### config.mk
export PLATFORM = asap7
export DESIGN_NAME = exe_decode_pipe
export DESIGN_NICKNAME = d
export VERILOG_FILES = /design/src/rtl/exe_decode_pipe_pkg.sv /design/src/rtl/exe_decode_pipe.sv
export SDC_FILE = /design/constraint.sdc
export NUM_CORES = 1
export LEC_CHECK = 0
export ABC_AREA = 1
export BUFFER_PORTS_ARGS = -buffer_cell BUFx2_ASAP7_75t_R
export CAP_MARGIN = 5
export CELL_PAD_IN_SITES_DETAIL_PLACEMENT = 1
export CELL_PAD_IN_SITES_GLOBAL_PLACEMENT = 1
export CORE_AREA = 1 1 25 20.4
export CORNER = BC
export DETAILED_ROUTE_END_ITERATION = 8
export DIE_AREA = 0 0 26 21.4
export PLACE_DENSITY = 0.65
export SYNTH_ARGS = -nofsm -noshare
export SYNTH_HDL_FRONTEND = slang
export SYNTH_SLANG_ARGS = --single-unit
export TNS_END_PERCENT = 30
### constraint.sdc
# times in ps, capacitances in fF
create_clock -name clk -period 190 [get_ports clk]
set_clock_uncertainty 10 [all_clocks]
set_input_delay 28.5 -clock clk [delete_from_list [all_inputs] [get_ports clk]]
set_output_delay 28.5 -clock clk [all_outputs]
set_load 0.5 [all_outputs]
### src/rtl/exe_decode_pipe_pkg.sv
// Shared encodings for the execute-stage decoder: micro-opcodes, immediate
// formats, branch functions and ALU control bundle.
package exe_decode_pipe_pkg;

  localparam int unsigned UOP_W      = 6;
  localparam int unsigned IMM_W      = 3;
  localparam int unsigned BR_W       = 3;
  localparam int unsigned ALU_FN_W   = 5;
  localparam int unsigned ALU_CTRL_W = ALU_FN_W + 1;

  typedef enum logic [UOP_W-1:0] {
    UOP_LUI, UOP_AUIPC, UOP_ADDI, UOP_SLTI, UOP_SLTIU, UOP_XORI, UOP_ORI,
    UOP_ANDI, UOP_SLLI, UOP_SRLI, UOP_SRAI, UOP_ADD, UOP_SUB, UOP_SLL,
    UOP_SLT, UOP_SLTU, UOP_XOR, UOP_SRL, UOP_SRA, UOP_OR, UOP_AND,
    UOP_JAL, UOP_JALR, UOP_BEQ, UOP_BNE, UOP_BLT, UOP_BGE, UOP_BLTU,
    UOP_BGEU, UOP_GREVI, UOP_ANDN, UOP_ORN, UOP_XNOR, UOP_MIN, UOP_MINU,
    UOP_MAX, UOP_MAXU, UOP_CBSXT, UOP_PACK
  } micro_opcode_t;

  typedef enum logic [IMM_W-1:0] {
    IMM_I, IMM_S, IMM_B, IMM_U, IMM_J
  } imm_type_t;

  typedef enum logic [BR_W-1:0] {
    BR_NONE, BR_JAL, BR_BEQ, BR_BNE, BR_BLT, BR_BGE, BR_BLTU, BR_BGEU
  } br_func_t;

  typedef enum logic [ALU_FN_W-1:0] {
    ALU_ADD, ALU_SUB, ALU_SLL, ALU_SLT, ALU_SLTU, ALU_XOR, ALU_SRL, ALU_SRA,
    ALU_OR, ALU_AND, ALU_BREV, ALU_ANDN, ALU_ORN, ALU_XORN, ALU_MIN,
    ALU_MINU, ALU_MAX, ALU_MAXU, ALU_CLZ, ALU_CTZ, ALU_CPOP, ALU_SXTB,
    ALU_SXTH, ALU_ZXTH
  } alu_fn_t;

  typedef struct packed {
    alu_fn_t fn;
    logic    op2_imm;
  } alu_ctrl_sigs_t;

endpackage

### src/rtl/exe_decode_pipe.sv
// Multi-lane execute-stage decoder feeding a two-entry elastic buffer.
// Optional bitmanip decode is enabled by defining EXE_DEC_BITMANIP_EN.
module exe_decode_pipe
  import exe_decode_pipe_pkg::*;
#(
  parameter int unsigned LANES = 2,
  parameter int unsigned TAG_W = 6
) (
  input  logic                                 clk,
  input  logic                                 rst_n,
  input  logic                                 flush,
  input  logic                                 in_valid,
  output logic                                 in_ready,
  input  logic [LANES-1:0]                     in_lane_vld,
  input  logic [LANES-1:0][UOP_W-1:0]          in_uopcode,
  input  logic [LANES-1:0][19:0]               in_packed_imm,
  input  logic [LANES-1:0][IMM_W-1:0]          in_imm_type,
  input  logic [LANES-1:0][TAG_W-1:0]          in_tag,
  output logic                                 out_valid,
  input  logic                                 out_ready,
  output logic [LANES-1:0]                     out_lane_vld,
  output logic [LANES-1:0][ALU_CTRL_W-1:0]     out_alu_ctrl,
  output logic [LANES-1:0][BR_W-1:0]           out_brfn,
  output logic [LANES-1:0][31:0]               out_imm,
  output logic [LANES-1:0]                     out_illegal,
  output logic [LANES-1:0][TAG_W-1:0]          out_tag
);

  typedef enum logic [1:0] {ST_EMPTY, ST_ONE, ST_TWO} state_t;

  typedef struct packed {
    alu_ctrl_sigs_t alu;
    br_func_t       br;
    logic [31:0]    imm;
    logic           ill;
  } lane_t;

  typedef struct packed {
    logic [LANES-1:0]                 lane_vld;
    logic [LANES-1:0][ALU_CTRL_W-1:0] alu;
    logic [LANES-1:0][BR_W-1:0]       brfn;
    logic [LANES-1:0][31:0]           imm;
    logic [LANES-1:0]                 ill;
    logic [LANES-1:0][TAG_W-1:0]      tag;
  } grp_t;

  state_t r_state;
  logic   r_in_ready;
  grp_t   r_out;
  grp_t   r_skd;
  grp_t   w_dec;
  lane_t  w_lane [LANES];
  logic   w_acc;

  function automatic lane_t f_decode(input micro_opcode_t uop, input imm_type_t it,
                                     input logic [19:0] p);
    lane_t d;
    logic  s, u, j, b, i;
    d.alu = '{fn: ALU_ADD, op2_imm: 1'b1};
    d.br  = BR_NONE;
    d.ill = 1'b0;
    case (uop)
      UOP_LUI, UOP_ADDI, UOP_AUIPC, UOP_JAL, UOP_JALR,
      UOP_BEQ, UOP_BNE, UOP_BLT, UOP_BGE, UOP_BLTU, UOP_BGEU: begin end
      UOP_SLTI:  d.alu.fn = ALU_SLT;
      UOP_SLTIU: d.alu.fn = ALU_SLTU;
      UOP_XORI:  d.alu.fn = ALU_XOR;
      UOP_ORI:   d.alu.fn = ALU_OR;
      UOP_ANDI:  d.alu.fn = ALU_AND;
      UOP_SLLI:  d.alu.fn = ALU_SLL;
      UOP_SRLI:  d.alu.fn = ALU_SRL;
      UOP_SRAI:  d.alu.fn = ALU_SRA;
      UOP_ADD:   d.alu = '{fn: ALU_ADD,  op2_imm: 1'b0};
      UOP_SUB:   d.alu = '{fn: ALU_SUB,  op2_imm: 1'b0};
      UOP_SLL:   d.alu = '{fn: ALU_SLL,  op2_imm: 1'b0};
      UOP_SLT:   d.alu = '{fn: ALU_SLT,  op2_imm: 1'b0};
      UOP_SLTU:  d.alu = '{fn: ALU_SLTU, op2_imm: 1'b0};
      UOP_XOR:   d.alu = '{fn: ALU_XOR,  op2_imm: 1'b0};
      UOP_SRL:   d.alu = '{fn: ALU_SRL,  op2_imm: 1'b0};
      UOP_SRA:   d.alu = '{fn: ALU_SRA,  op2_imm: 1'b0};
      UOP_OR:    d.alu = '{fn: ALU_OR,   op2_imm: 1'b0};
      UOP_AND:   d.alu = '{fn: ALU_AND,  op2_imm: 1'b0};
`ifdef EXE_DEC_BITMANIP_EN
      UOP_GREVI: d.alu.fn = ALU_BREV;
      UOP_ANDN:  d.alu = '{fn: ALU_ANDN, op2_imm: 1'b0};
      UOP_ORN:   d.alu = '{fn: ALU_ORN,  op2_imm: 1'b0};
      UOP_XNOR:  d.alu = '{fn: ALU_XORN, op2_imm: 1'b0};
      UOP_MIN:   d.alu = '{fn: ALU_MIN,  op2_imm: 1'b0};
      UOP_MINU:  d.alu = '{fn: ALU_MINU, op2_imm: 1'b0};
      UOP_MAX:   d.alu = '{fn: ALU_MAX,  op2_imm: 1'b0};
      UOP_MAXU:  d.alu = '{fn: ALU_MAXU, op2_imm: 1'b0};
      // sub-function is the low three bits of shamt (packed[12:8])
      UOP_CBSXT: begin
        case (p[10:8])
          3'b000:  d.alu.fn = ALU_CLZ;
          3'b001:  d.alu.fn = ALU_CTZ;
          3'b010:  d.alu.fn = ALU_CPOP;
          3'b100:  d.alu.fn = ALU_SXTB;
          3'b101:  d.alu.fn = ALU_SXTH;
          default: d.ill    = 1'b1;
        endcase
      end
      UOP_PACK:  d.alu.fn = ALU_ZXTH;
`endif
      default:   d.ill = 1'b1;
    endcase

    case (uop)
      UOP_JAL, UOP_JALR: d.br = BR_JAL;
      UOP_BEQ:           d.br = BR_BEQ;
      UOP_BNE:           d.br = BR_BNE;
      UOP_BLT:           d.br = BR_BLT;
      UOP_BGE:           d.br = BR_BGE;
      UOP_BLTU:          d.br = BR_BLTU;
      UOP_BGEU:          d.br = BR_BGEU;
      default:           d.br = BR_NONE;
    endcase

    s = p[19];
    u = (it == IMM_U);
    j = (it == IMM_J);
    b = (it == IMM_B);
    i = (it == IMM_I);
    d.imm[31]    = s;
    d.imm[30:20] = u ? p[18:8] : {11{s}};
    d.imm[19:12] = (u | j) ? p[7:0] : {8{s}};
    d.imm[11]    = u ? 1'b0 : ((j | b) ? p[8] : s);
    d.imm[10:5]  = u ? '0 : p[18:13];
    d.imm[4:1]   = u ? '0 : p[12:9];
    d.imm[0]     = i ? p[8] : 1'b0;
    return d;
  endfunction

  always_comb begin
    w_dec          = '0;
    w_lane         = '{default: '0};
    w_dec.lane_vld = in_lane_vld;
    w_dec.tag      = in_tag;
    for (int unsigned l = 0; l < LANES; l++) begin
      w_lane[l]     = f_decode(micro_opcode_t'(in_uopcode[l]), imm_type_t'(in_imm_type[l]),
                               in_packed_imm[l]);
      w_dec.alu[l]  = w_lane[l].alu;
      w_dec.brfn[l] = w_lane[l].br;
      w_dec.imm[l]  = w_lane[l].imm;
      w_dec.ill[l]  = w_lane[l].ill & in_lane_vld[l];
    end
  end

  assign w_acc = in_valid && r_in_ready;

  // in_ready is a registered copy of (next state != TWO), so out_ready never
  // reaches in_ready combinationally.
  always_ff @(posedge clk or negedge rst_n) begin
    if (!rst_n) begin
      r_state    <= ST_EMPTY;
      r_in_ready <= 1'b1;
      r_out      <= '0;
      r_skd      <= '0;
    end else if (flush) begin
      r_state    <= ST_EMPTY;
      r_in_ready <= 1'b1;
    end else begin
      case (r_state)
        ST_EMPTY: begin
          if (w_acc) begin
            r_out   <= w_dec;
            r_state <= ST_ONE;
          end
        end
        ST_ONE: begin
          if (w_acc && !out_ready) begin
            r_skd      <= w_dec;
            r_state    <= ST_TWO;
            r_in_ready <= 1'b0;
          end else if (w_acc) begin
            r_out <= w_dec;
          end else if (out_ready) begin
            r_state <= ST_EMPTY;
          end
        end
        ST_TWO: begin
          if (out_ready) begin
            r_out      <= r_skd;
            r_state    <= ST_ONE;
            r_in_ready <= 1'b1;
          end
        end
        default: begin
          r_state    <= ST_EMPTY;
          r_in_ready <= 1'b1;
        end
      endcase
    end
  end

  assign in_ready     = r_in_ready;
  assign out_valid    = (r_state != ST_EMPTY);
  assign out_lane_vld = r_out.lane_vld;
  assign out_alu_ctrl = r_out.alu;
  assign out_brfn     = r_out.brfn;
  assign out_imm      = r_out.imm;
  assign out_illegal  = r_out.ill;
  assign out_tag      = r_out.tag;

endmodule

==> metrics, run 1 <==
fin. max-slew vios=0; grt ovf=0; endpoints failing setup=181; mapped cell area=159 µm²; fin nets=1,863; Antenna Nets Post-Route=0; Synth Area per Inst=0.131 µm²; worst-path maximum fanout=16; Worst-Skew Late Latency=63 ps; placed inst area=190 µm²; min Tclk post-route=215 ps; Initial Util=0.347; Clock Tree Root=BUFx8; worst setup slack after layout=-24.9 ps; storage element area=between 70 and 80 µm²; Synthesis Warnings=1; clk sinks=195; Core Area=between 400 and 500 µm²; share of cells above drive strength 1=0.328; Rows=about 70; max cap viols=0; largest net degree at the start of global routing=49; I/O pins=177; DIE WIDTH=about 26 µm; RSZ-0062 raised after global routing=yes; post-synthesis sequential area ratio=0.464; CTS Buffer Depth=2; synthesized netlist cell count=1,213; Req. time, crit path=225 ps; final hold slack=5.00 ps; Max Freq=between 4000 and 5000 MHz; first-pass GRT wire length=6.50 mm; library cells used by synthesis=34; Routability Congestion=0.556; die height=21.4 µm; post-DR wirelength/cell=2.12 µm; Final period util=1.13; crit start category=flop; status=complete, but fails checks; power density over the cells=35,000 nW/µm²; port bufs=between 150 and 200; Peak VDD IR=8.51 mV; clk slew on worst S/H paths=12 ps; cell leakage power=0.112 µW; Hold/Removal Path Class=in2reg; fin util=0.459; failing checks=setup timing; drt pass-1 iters=4; total power=7370 µW; Fillers=just over 3,000; drt initial violations=330; DP Cell Count=1,758; fin cells=1,940; Layout area overhead=32.1%; drt via density=6.50; vias in the first global route=12,100; Design Area, Final=210 µm²; Antenna Cells=0; WP data arrival=250 ps; vias=around 13,000; DRC errors left=0; Fin. Hold Viols=0; Worst Max-Slew Pin Slew=81.9 ps; multi-input logic area=between 70 and 80 µm²; Routed Wire Length=between 4 and 5 mm; Rel. slew slack=0.744; Max H-tree Level=4; HPWL Detailed=slightly below 3 mm; CTS buffer count=17; die footprint=556 µm²; Setup crit end kind=flop; CTS tree=built; Crit Path Category=reg2reg; gr usage total=0.0926; Yosys reg bits=195
-- state kept, by name, indices dropped and copies added (netlist names), 2 cells and up --
signal / count
out_lane_vld: 2
out_illegal: 2
r_skd: 96
out_alu_ctrl: 10
out_brfn: 6
out_tag: 12
r_state: 2
out_imm: 64
-- report_power, final --
group | switching, µW | leakage [µW] | internal (µW)
Combinational | 1240 | 0.0829 | 1500
Clock | 649 | 0.00727 | 1070
Sequential | 369 | 0.0221 | 2550
-- critical path, stage by stage (launching register included) --
cell and delay, ps:
DFFASRHQNx1 48, INVx3 13, NOR2x2 11, AO32x1 30, NAND2x2 14, BUFx6f 18, BUFx12f 18, AND2x2 15
AO21x2 11
-- Yosys cell counts --
cell type    number  share of area
AO21x1          258           0.14
DFFASRHQNx1     195           0.46
INVx1           167          0.046
NOR2x1          165          0.091
AND3x1           74          0.041
AND2x2           62          0.034
NAND2x1          61          0.034
OAI21x1          58          0.042
BUFx2            55          0.025
AO21x2           39          0.025
BUFx3            14         0.0077
AOI21x1          12         0.0088
OA21x2            8         0.0051
BUFx6f            6         0.0055
NOR3x1            5         0.0050
AO32x1            4         0.0029
OR3x1             4         0.0022
AND4x1            3         0.0019
OR4x1             3         0.0019
AOI211x1          2         0.0022
AOI22x1           2         0.0018
INVx2             2        0.00073
NAND2x2           2         0.0018
NAND3x1           2         0.0020
BUFx4f            1        0.00073
INVx3             1        0.00046
INVx5             1        0.00064
NOR2x2            1        0.00092
OA211x2           1        0.00073
OA22x2            1        0.00092
OR5x1             1        0.00073
TIEHIx1           1        0.00027
TIELOx1           1        0.00027
XOR2x2            1         0.0010
-- through the flow --
step	TNS, ps	setup slack (ps)
finish	-2422	-24.9
CTS	-2651	-24.4
global route	-3746	-32.5
detailed placement	-1610	-19.4
global placement	-1287	-16.0
floorplan	-3924	-31.5
-- final cells by class --
class                   count  share of cell area
flip-flops and latches    195               0.351
multi-input cells         769               0.340
repair buffers            435               0.176
tie cells                 197              0.0410
inverters                 171              0.0364
clock buffers              27              0.0337
well taps                 142              0.0197
clock inverters             4             0.00180
-- what timing repair did --
item	CTS	global route
hold endpoints to repair	202	1
hold buffers	147	1
pin swaps	3	1
resized for setup	28	8
setup buffers	3	0
endpoints found under the setup margin	185	188
gates cloned	1	0
-- cells in the final DEF (no fill, tap or decap), types with 8 or more instances in the layout --
cell type    count
NOR2x1         165
BUFx16f         16
INVx1          166
DFFASRHQNx1    195
OAI21x1         58
TIEHIx1        195
BUFx3           71
AND2x2          60
AO21x1         258
AOI21x1         12
BUFx6f          29
AO21x2          39
AND3x1          73
BUFx2          321
NAND2x1         60
OA21x2           8
-- per-layer routing --
metal | vias up | wire, µm | track usage
M1 | 4848 | - | -
M2 | 7054 | 1730 | 0.222
M3 | 581 | 1930 | 0.177
M4 | 124 | 308 | 0.0277
M5 | 2 | 149 | 0.0289
M6 | 0 | 0 | 0
M7 | - | 0 | 0
-- kinds of logic after synthesis --
logic type,Yosys count,synth area share
other cells,2,0.000550
flops,195,0.464
xor+xnor,1,0.00101
buf+inv,247,0.0868
compound gates,385,0.232
simple gates,383,0.215
-- path summary, 6_finish.rpt --
path / startpoint / to / slack [ps] / cells past startpoint
max in group asynchronous: rst_n / out_imm[46] / 124 / 4
max reg2reg: r_state[0] / out_imm[40] / -25 / 8
min reg2reg: r_skd[93] / r_skd[93] / 28 / 1
min: in_packed_imm[11] / out_imm[3] / 5 / 5
min in group asynchronous: rst_n / out_imm[41] / 6 / 4
max: r_state[0] / out_imm[40] / -25 / 8
(Power assumes the default switching activity.)
==> run 2: changes to the inputs <==
==> constraint.sdc (replaced) <==
# times in ps, capacitances in fF
create_clock -name clk -period 190 [get_ports clk]
set_clock_uncertainty 10 [all_clocks]
set_input_delay 9.5 -clock clk [delete_from_list [all_inputs] [get_ports clk]]
set_output_delay 9.5 -clock clk [all_outputs]
set_load 0.5 [all_outputs]
==> run 2 against run 1 <==
The flow still finishes with violations (setup timing). Flip-flop and latch count unchanged. Sequential share of layout area shrank 1.1 points. Worst setup slack got worse by 2.9 ps. Clock power about the same. Final area up 3.4%. Worst hold slack worse by 0.84 ps. Critical path type unchanged. Largest cell class unchanged.
==> metrics, run 2 (synthesis results as in run 1) <==
CTS Buffer Depth=2 (unchanged); min Tclk post-route=218 ps (was 215 ps); crit start category=flop (unchanged); max reg flops=96 (unchanged); Crit Path Category=reg2reg (unchanged); power density over the cells=34,100 nW/µm² (was 35,000 nW/µm²); fin cells=2,047 (was 1,940); Fin. Hold Viols=0 (unchanged); max cap viols=0 (unchanged); drt pass-1 iters=3 (was 4); post-DR wirelength/cell=2.15 µm (was 2.12 µm); CTS buffer count=17 (unchanged); Antenna Nets Post-Route=0 (unchanged); Initial Util=0.347 (unchanged); final hold slack=4.16 ps (was 5.00 ps); Max Freq=4590 MHz (was 4650 MHz); worst flop-to-flop path startpoint=r_state[0] (unchanged); I/O pins=177 (unchanged); total power=7410 µW (was 7370 µW); first-pass GRT wire length=6.81 mm (was 6.50 mm); Layout area overhead=36.6% (was 32.1%); Rel. slew slack=0.591 (was 0.744); Routability Congestion=0.549 (was 0.556); Hold/Removal Path Class=in2reg (unchanged); die footprint=556 µm² (unchanged); endpoints failing setup=171 (was 181); port bufs=174 (unchanged); RSZ-0062 raised after global routing=yes (unchanged); clock group share of total power=0.228 (was 0.233); largest net degree at the start of global routing=32 (was 49); drt initial violations=226 (was 330); DRC errors left=0 (unchanged); Worst-Skew Late Latency=67 ps (was 63 ps); Clock Tree Root=BUFx8 (unchanged); CP max-delay cell=DFFASRHQNx1 (unchanged); Req. time, crit path=234 ps (was 225 ps); worst setup slack after layout=-27.8 ps (was -24.9 ps); combinational group share of total power=0.378 (was 0.371); crit path from=r_state[0] (unchanged); die height=21.4 µm (unchanged); CTS tree=built (unchanged); WP data arrival=262 ps (was 250 ps); gr usage total=0.0968 (was 0.0926); Final period util=1.15 (was 1.13); CP Cell Sequence=INVx3 -> NOR2x2 -> AO32x1 -> NAND2x2 -> BUFx6f -> INVx6 -> BUFx12f -> AO21x2 (was INVx3 -> NOR2x2 -> AO32x1 -> NAND2x2 -> BUFx6f -> BUFx12f -> AND2x2 -> AO21x2); share of cells above drive strength 1=0.365 (was 0.328); vias in the first global route=12,800 (was 12,100); Setup crit end kind=flop (unchanged); clk slew on worst S/H paths=12 ps (about the same); switching power total=2320 µW (was 2250 µW); Largest stage delay, worst path=48 ps (about the same); drt via density=6.50 (about the same); status=complete, but fails checks (unchanged); clk sinks=195 (unchanged); Max H-tree Level=4 (unchanged); Int Power=5090 µW (was 5110 µW); Antenna Cells=0 (unchanged); switching share of power=0.313 (was 0.306); Core Area=459 µm² (unchanged); failing checks=setup timing (unchanged); Rows=71 (unchanged); Worst Max-Slew Pin Slew=131 ps (was 81.9 ps); register share of total power=0.394 (was 0.396); grt ovf=0 (unchanged); fin nets=1,969 (was 1,863); vias=13,300 (was 12,600); Setup WS pre-CTS=-17.7 ps (was -19.4 ps); Peak VDD IR=8.82 mV (was 8.51 mV); commonest non-fill, non-tap cell in the layout=BUFx2 (unchanged); worst-path maximum fanout=14 (was 16); cell leakage power=0.115 µW (was 0.112 µW); Routed Wire Length=4.40 mm (was 4.12 mm); hold path start=in_packed_imm[4] (was in_packed_imm[11]); DP Cell Count=1,726 (was 1,758); DIE WIDTH=26 µm (unchanged); Biggest register=r_skd (unchanged); HPWL Detailed=2.91 mm (was 2.93 mm); fin. max-slew vios=0 (unchanged); Fillers=3,196 (was 3,112); most frequent cells in the layout=BUFx2 (461), AO21x1 (258), DFFASRHQNx1 (195), TIEHIx1 (195), INVx1 (166) (was BUFx2 (321), AO21x1 (258), DFFASRHQNx1 (195), TIEHIx1 (195), INVx1 (166))
-- run 2: cell count changes in the layout (fill, tap and decap cells not counted), sizes merged --
cell and change:
INV +3, CKINVDC +1, BUF +103
-- run 2: metal layers --
metal	GRT usage	vias to the layer above	wire length [µm]
M7	0	-	0
M6	0	0	0
M5	0.0244	0	135
M4	0.0259	133	322
M3	0.194	609	2140
M2	0.228	7503	1800
M1	-	5061	-
-- run 2: worst paths after layout --
path	to	slack, ps	cells past startpoint
setup / recovery	out_imm[40]	-28	8
hold / removal	out_imm[16]	4	7
setup reg to reg	out_imm[40]	-28	8
min in group asynchronous	r_skd[90]	6	6
max in group asynchronous	r_skd[23]	66	7
hold reg to reg	r_skd[91]	28	1
-- run 2: critical path, delay by kind of cell, from the launching register on --
kind / cells / cell delay [ps]
compound gates: 2 / 48
simple gates: 2 / 26
flops: 1 / 48
buf+inv: 4 / 61
-- run 2: layout make-up --
| cell class | instances | area [µm²] | area share |
|---|---|---|---|
| timing repair buffer | 541 | 44.0 | 0.202 |
| tap | 142 | 4.14 | 0.0190 |
| clock inverter | 8 | 0.948 | 0.00436 |
| clock buffer | 24 | 6.55 | 0.0301 |
| tie | 197 | 8.62 | 0.0396 |
| multi-input combinational | 769 | 71.6 | 0.329 |
| inverter | 171 | 7.65 | 0.0352 |
| sequential | 195 | 73.9 | 0.340 |
-- run 2: timing repair --
action                                  4_1_cts  5_1_grt
pin swaps                                     3        3
hold buffers                                278       10
resized for setup                            24       13
setup buffers                                 0        0
endpoints found under the setup margin      170      190
hold endpoints to repair                    363        8
gates cloned                                  1        0
-- run 2: power groups by stage --
| stage | sequential, µW | clock, µW | combinational (µW) |
|---|---|---|---|
| 2_1_floorplan | 2920 | 0 | 1900 |
| 3_3_place_gp | 2940 | 0 | 2590 |
| 3_5_place_dp | 2960 | 0 | 2610 |
| 4_1_cts | 2930 | 1700 | 2790 |
| 5_1_grt | 2960 | 1760 | 2960 |
| 6_report | 2920 | 1690 | 2800 |
-- run 2: stage by stage --
stage | util | cell area, µm² | setup TNS (ps)
finish | 0.474 | 217 | -2857
global route | 0.474 | 217 | -4301
CTS | 0.471 | 216 | -1768
detailed placement | 0.408 | 187 | -1470
global placement | 0.408 | 187 | -1167
floorplan | - | 168 | -3924
==> run 3: changes to the inputs <==
--- a/config.mk
+++ b/config.mk
@@ -15,6 +15,7 @@
 export DETAILED_ROUTE_END_ITERATION = 8
 export DIE_AREA = 0 0 26 21.4
 export PLACE_DENSITY = 0.65
+export SETUP_SLACK_MARGIN = 40.0
 export SYNTH_ARGS = -nofsm -noshare
 export SYNTH_HDL_FRONTEND = slang
 export SYNTH_SLANG_ARGS = --single-unit
==> run 3 against run 2 <==
The flow still finishes with violations (setup timing). Wire length grew 1.3%. Clock power fell by 3%. Global-route usage is 0.14 points higher. Via count barely moved. Sequential power about the same. Sequential share of layout area is 0.70 points lower. Final area grew 2.1%. Critical path type unchanged. Critical endpoint is now out_alu_ctrl[4].
==> metrics, run 3 (synthesis results as in run 1) <==
gr usage total=0.0982 (was 0.0968); worst setup slack after layout=-54.1 ps (was -27.8 ps); Worst Max-Slew Pin Slew=152 ps (was 131 ps); Max Freq=4100 MHz (was 4590 MHz); drt pass-1 iters=4 (was 3); die height=21.4 µm (unchanged); share of cells above drive strength 1=0.382 (was 0.365); port bufs=174 (unchanged); M3 wire length=2.16 mm (was 2.14 mm); max cap viols=0 (unchanged); Hold/Removal Path Class=in2async (was in2reg); HPWL Detailed=2.94 mm (was 2.91 mm); Layout area overhead=39.5% (was 36.6%); fin. max-slew vios=0 (unchanged); RSZ-0062 raised after global routing=yes (unchanged); largest net degree at the start of global routing=46 (was 32); r2r endpoint=out_alu_ctrl[4] (was out_imm[40]); Routability Congestion=0.575 (was 0.549); vias=13,300 (about the same); Antenna Cells=0 (unchanged); Peak VDD IR=8.95 mV (was 8.82 mV); Antenna Nets Post-Route=0 (unchanged); power density over the cells=34,400 nW/µm² (was 34,100 nW/µm²); post-DR wirelength/cell=2.17 µm (was 2.15 µm); Rows=71 (unchanged); fin cells=2,054 (was 2,047); I/O pins=177 (unchanged); Worst-Skew Late Latency=60 ps (was 67 ps); Req. time, crit path=224 ps (was 234 ps); grt ovf=0 (unchanged); top routing layer used=M5 (unchanged); CTS tree=built (unchanged); R2R setup slack=-54 ps (was -28 ps); commonest non-fill, non-tap cell in the layout=BUFx2 (unchanged); Clock Tree Root=BUFx8 (unchanged); Routed Wire Length=4.46 mm (was 4.40 mm); Setup WS pre-CTS=-17.9 ps (was -17.7 ps); endpoints failing setup=163 (was 171); Max H-tree Level=4 (unchanged); setup TNS=-2321 ps (was -2857 ps); Crit Path Category=reg2reg (unchanged); crit start category=flop (unchanged); DIE WIDTH=26 µm (unchanged); first-pass GRT wire length=6.88 mm (was 6.81 mm); max reg flops=96 (unchanged); clk slew on worst S/H paths=11 ps (was 12 ps); status=complete, but fails checks (unchanged); min Tclk post-route=244 ps (was 218 ps); crit path from=r_state[0] (unchanged); Fillers=3,195 (was 3,196); drt via density=6.47 (was 6.50); worst flop-to-flop path startpoint=r_state[0] (unchanged); Setup crit end kind=flop (unchanged); Final period util=1.28 (was 1.15); die footprint=556 µm² (unchanged); Biggest register=r_skd (unchanged); clk sinks=195 (unchanged); cell leakage power=0.123 µW (was 0.115 µW); final hold slack=2.17 ps (was 4.16 ps); CTS buffer count=17 (unchanged); CTS Buffer Depth=2 (unchanged); wl on M2=1.80 mm (about the same); detailed-routed wire length on M4=356 µm (was 322 µm); drt initial violations=271 (was 226); failing checks=setup timing (unchanged); fin nets=1,976 (was 1,969); worst-path maximum fanout=45 (was 14); Core Area=459 µm² (unchanged); Rel. slew slack=0.525 (was 0.591); DRC errors left=0 (unchanged); vias in the first global route=12,800 (about the same); DP Cell Count=1,734 (was 1,726); Initial Util=0.347 (unchanged); most frequent cells in the layout=BUFx2 (400), AO21x1 (258), DFFASRHQNx1 (195), TIEHIx1 (195), NOR2x1 (164) (was BUFx2 (461), AO21x1 (258), DFFASRHQNx1 (195), TIEHIx1 (195), INVx1 (166)); Fin. Hold Viols=0 (unchanged); worst reg2reg path depth=7 (was 8); WP data arrival=278 ps (was 262 ps)
## run 3: changes by cell type in the layout (fill, tap and decap cells not counted), moves of 26 or more
cell	change
INVx2	+26
BUFx2	-61
BUFx3	+60
AND2x2	-27
INVx1	-26
AND2x4	+27
## run 3: critical path: stages (launching register included)
cell and delay (ps):
DFFASRHQNx1 48, INVx3 13, NOR2x2 10, BUFx3 16, BUFx6f 15, BUFx24 20, AO21x1 38, OAI21x1 10
## run 3: timing repair
| action | in CTS | in global routing |
|---|---|---|
| resized for setup | 97 | 64 |
| setup buffers | 1 | 0 |
| pin swaps | 6 | 9 |
| endpoints found under the setup margin | 261 | 290 |
| hold buffers | 283 | 0 |
| hold endpoints to repair | 387 | 0 |
| cloned | 2 | 2 |
## run 3: area by class of cell
class	instances	area (µm²)	share of cell area
flip-flops and latches	195	73.9	0.333
multi-input cells	769	73.4	0.330
repair buffers	548	46.8	0.211
tie cells	197	8.62	0.0388
inverters	171	8.02	0.0361
clock buffers	23	6.31	0.0284
well taps	142	4.14	0.0187
clock inverters	9	0.802	0.00361
## run 3: how the worst max path moves through the flow
stage / endpoint / cells past startpoint
finish: out_alu_ctrl[4] / 7
global route: out_imm[18] / 8
CTS: out_imm[9] / 8
detailed placement: out_imm[54] / 8
global placement: out_imm[38] / 8
floorplan: out_alu_ctrl[1] / 9
## run 3: where the power goes
| part | leakage [µW] | total [µW] | switching, µW | internal, µW |
|---|---|---|---|---|
| sequential | 0.0221 | 2950 | 396 | 2550 |
| combinational | 0.0939 | 3050 | 1320 | 1730 |
| clock | 0.00685 | 1640 | 670 | 970 |
## run 3: routing by layer
metal | global-route usage | vias up
M3 | 0.195 | 681
M6 | 0 | 0
M1 | - | 5075
M5 | 0.0279 | 0
M4 | 0.0266 | 134
M2 | 0.231 | 7406
M7 | 0 | -
## run 3: through the flow
step / total power (µW) / util / instance area (µm²)
6_report: 7630 / 0.484 / 222
5_1_grt: 7910 / 0.484 / 222
4_1_cts: 7530 / 0.478 / 219
3_5_place_dp: 5590 / 0.410 / 188
3_3_place_gp: 5560 / 0.410 / 188
2_1_floorplan: 4810 / - / 168
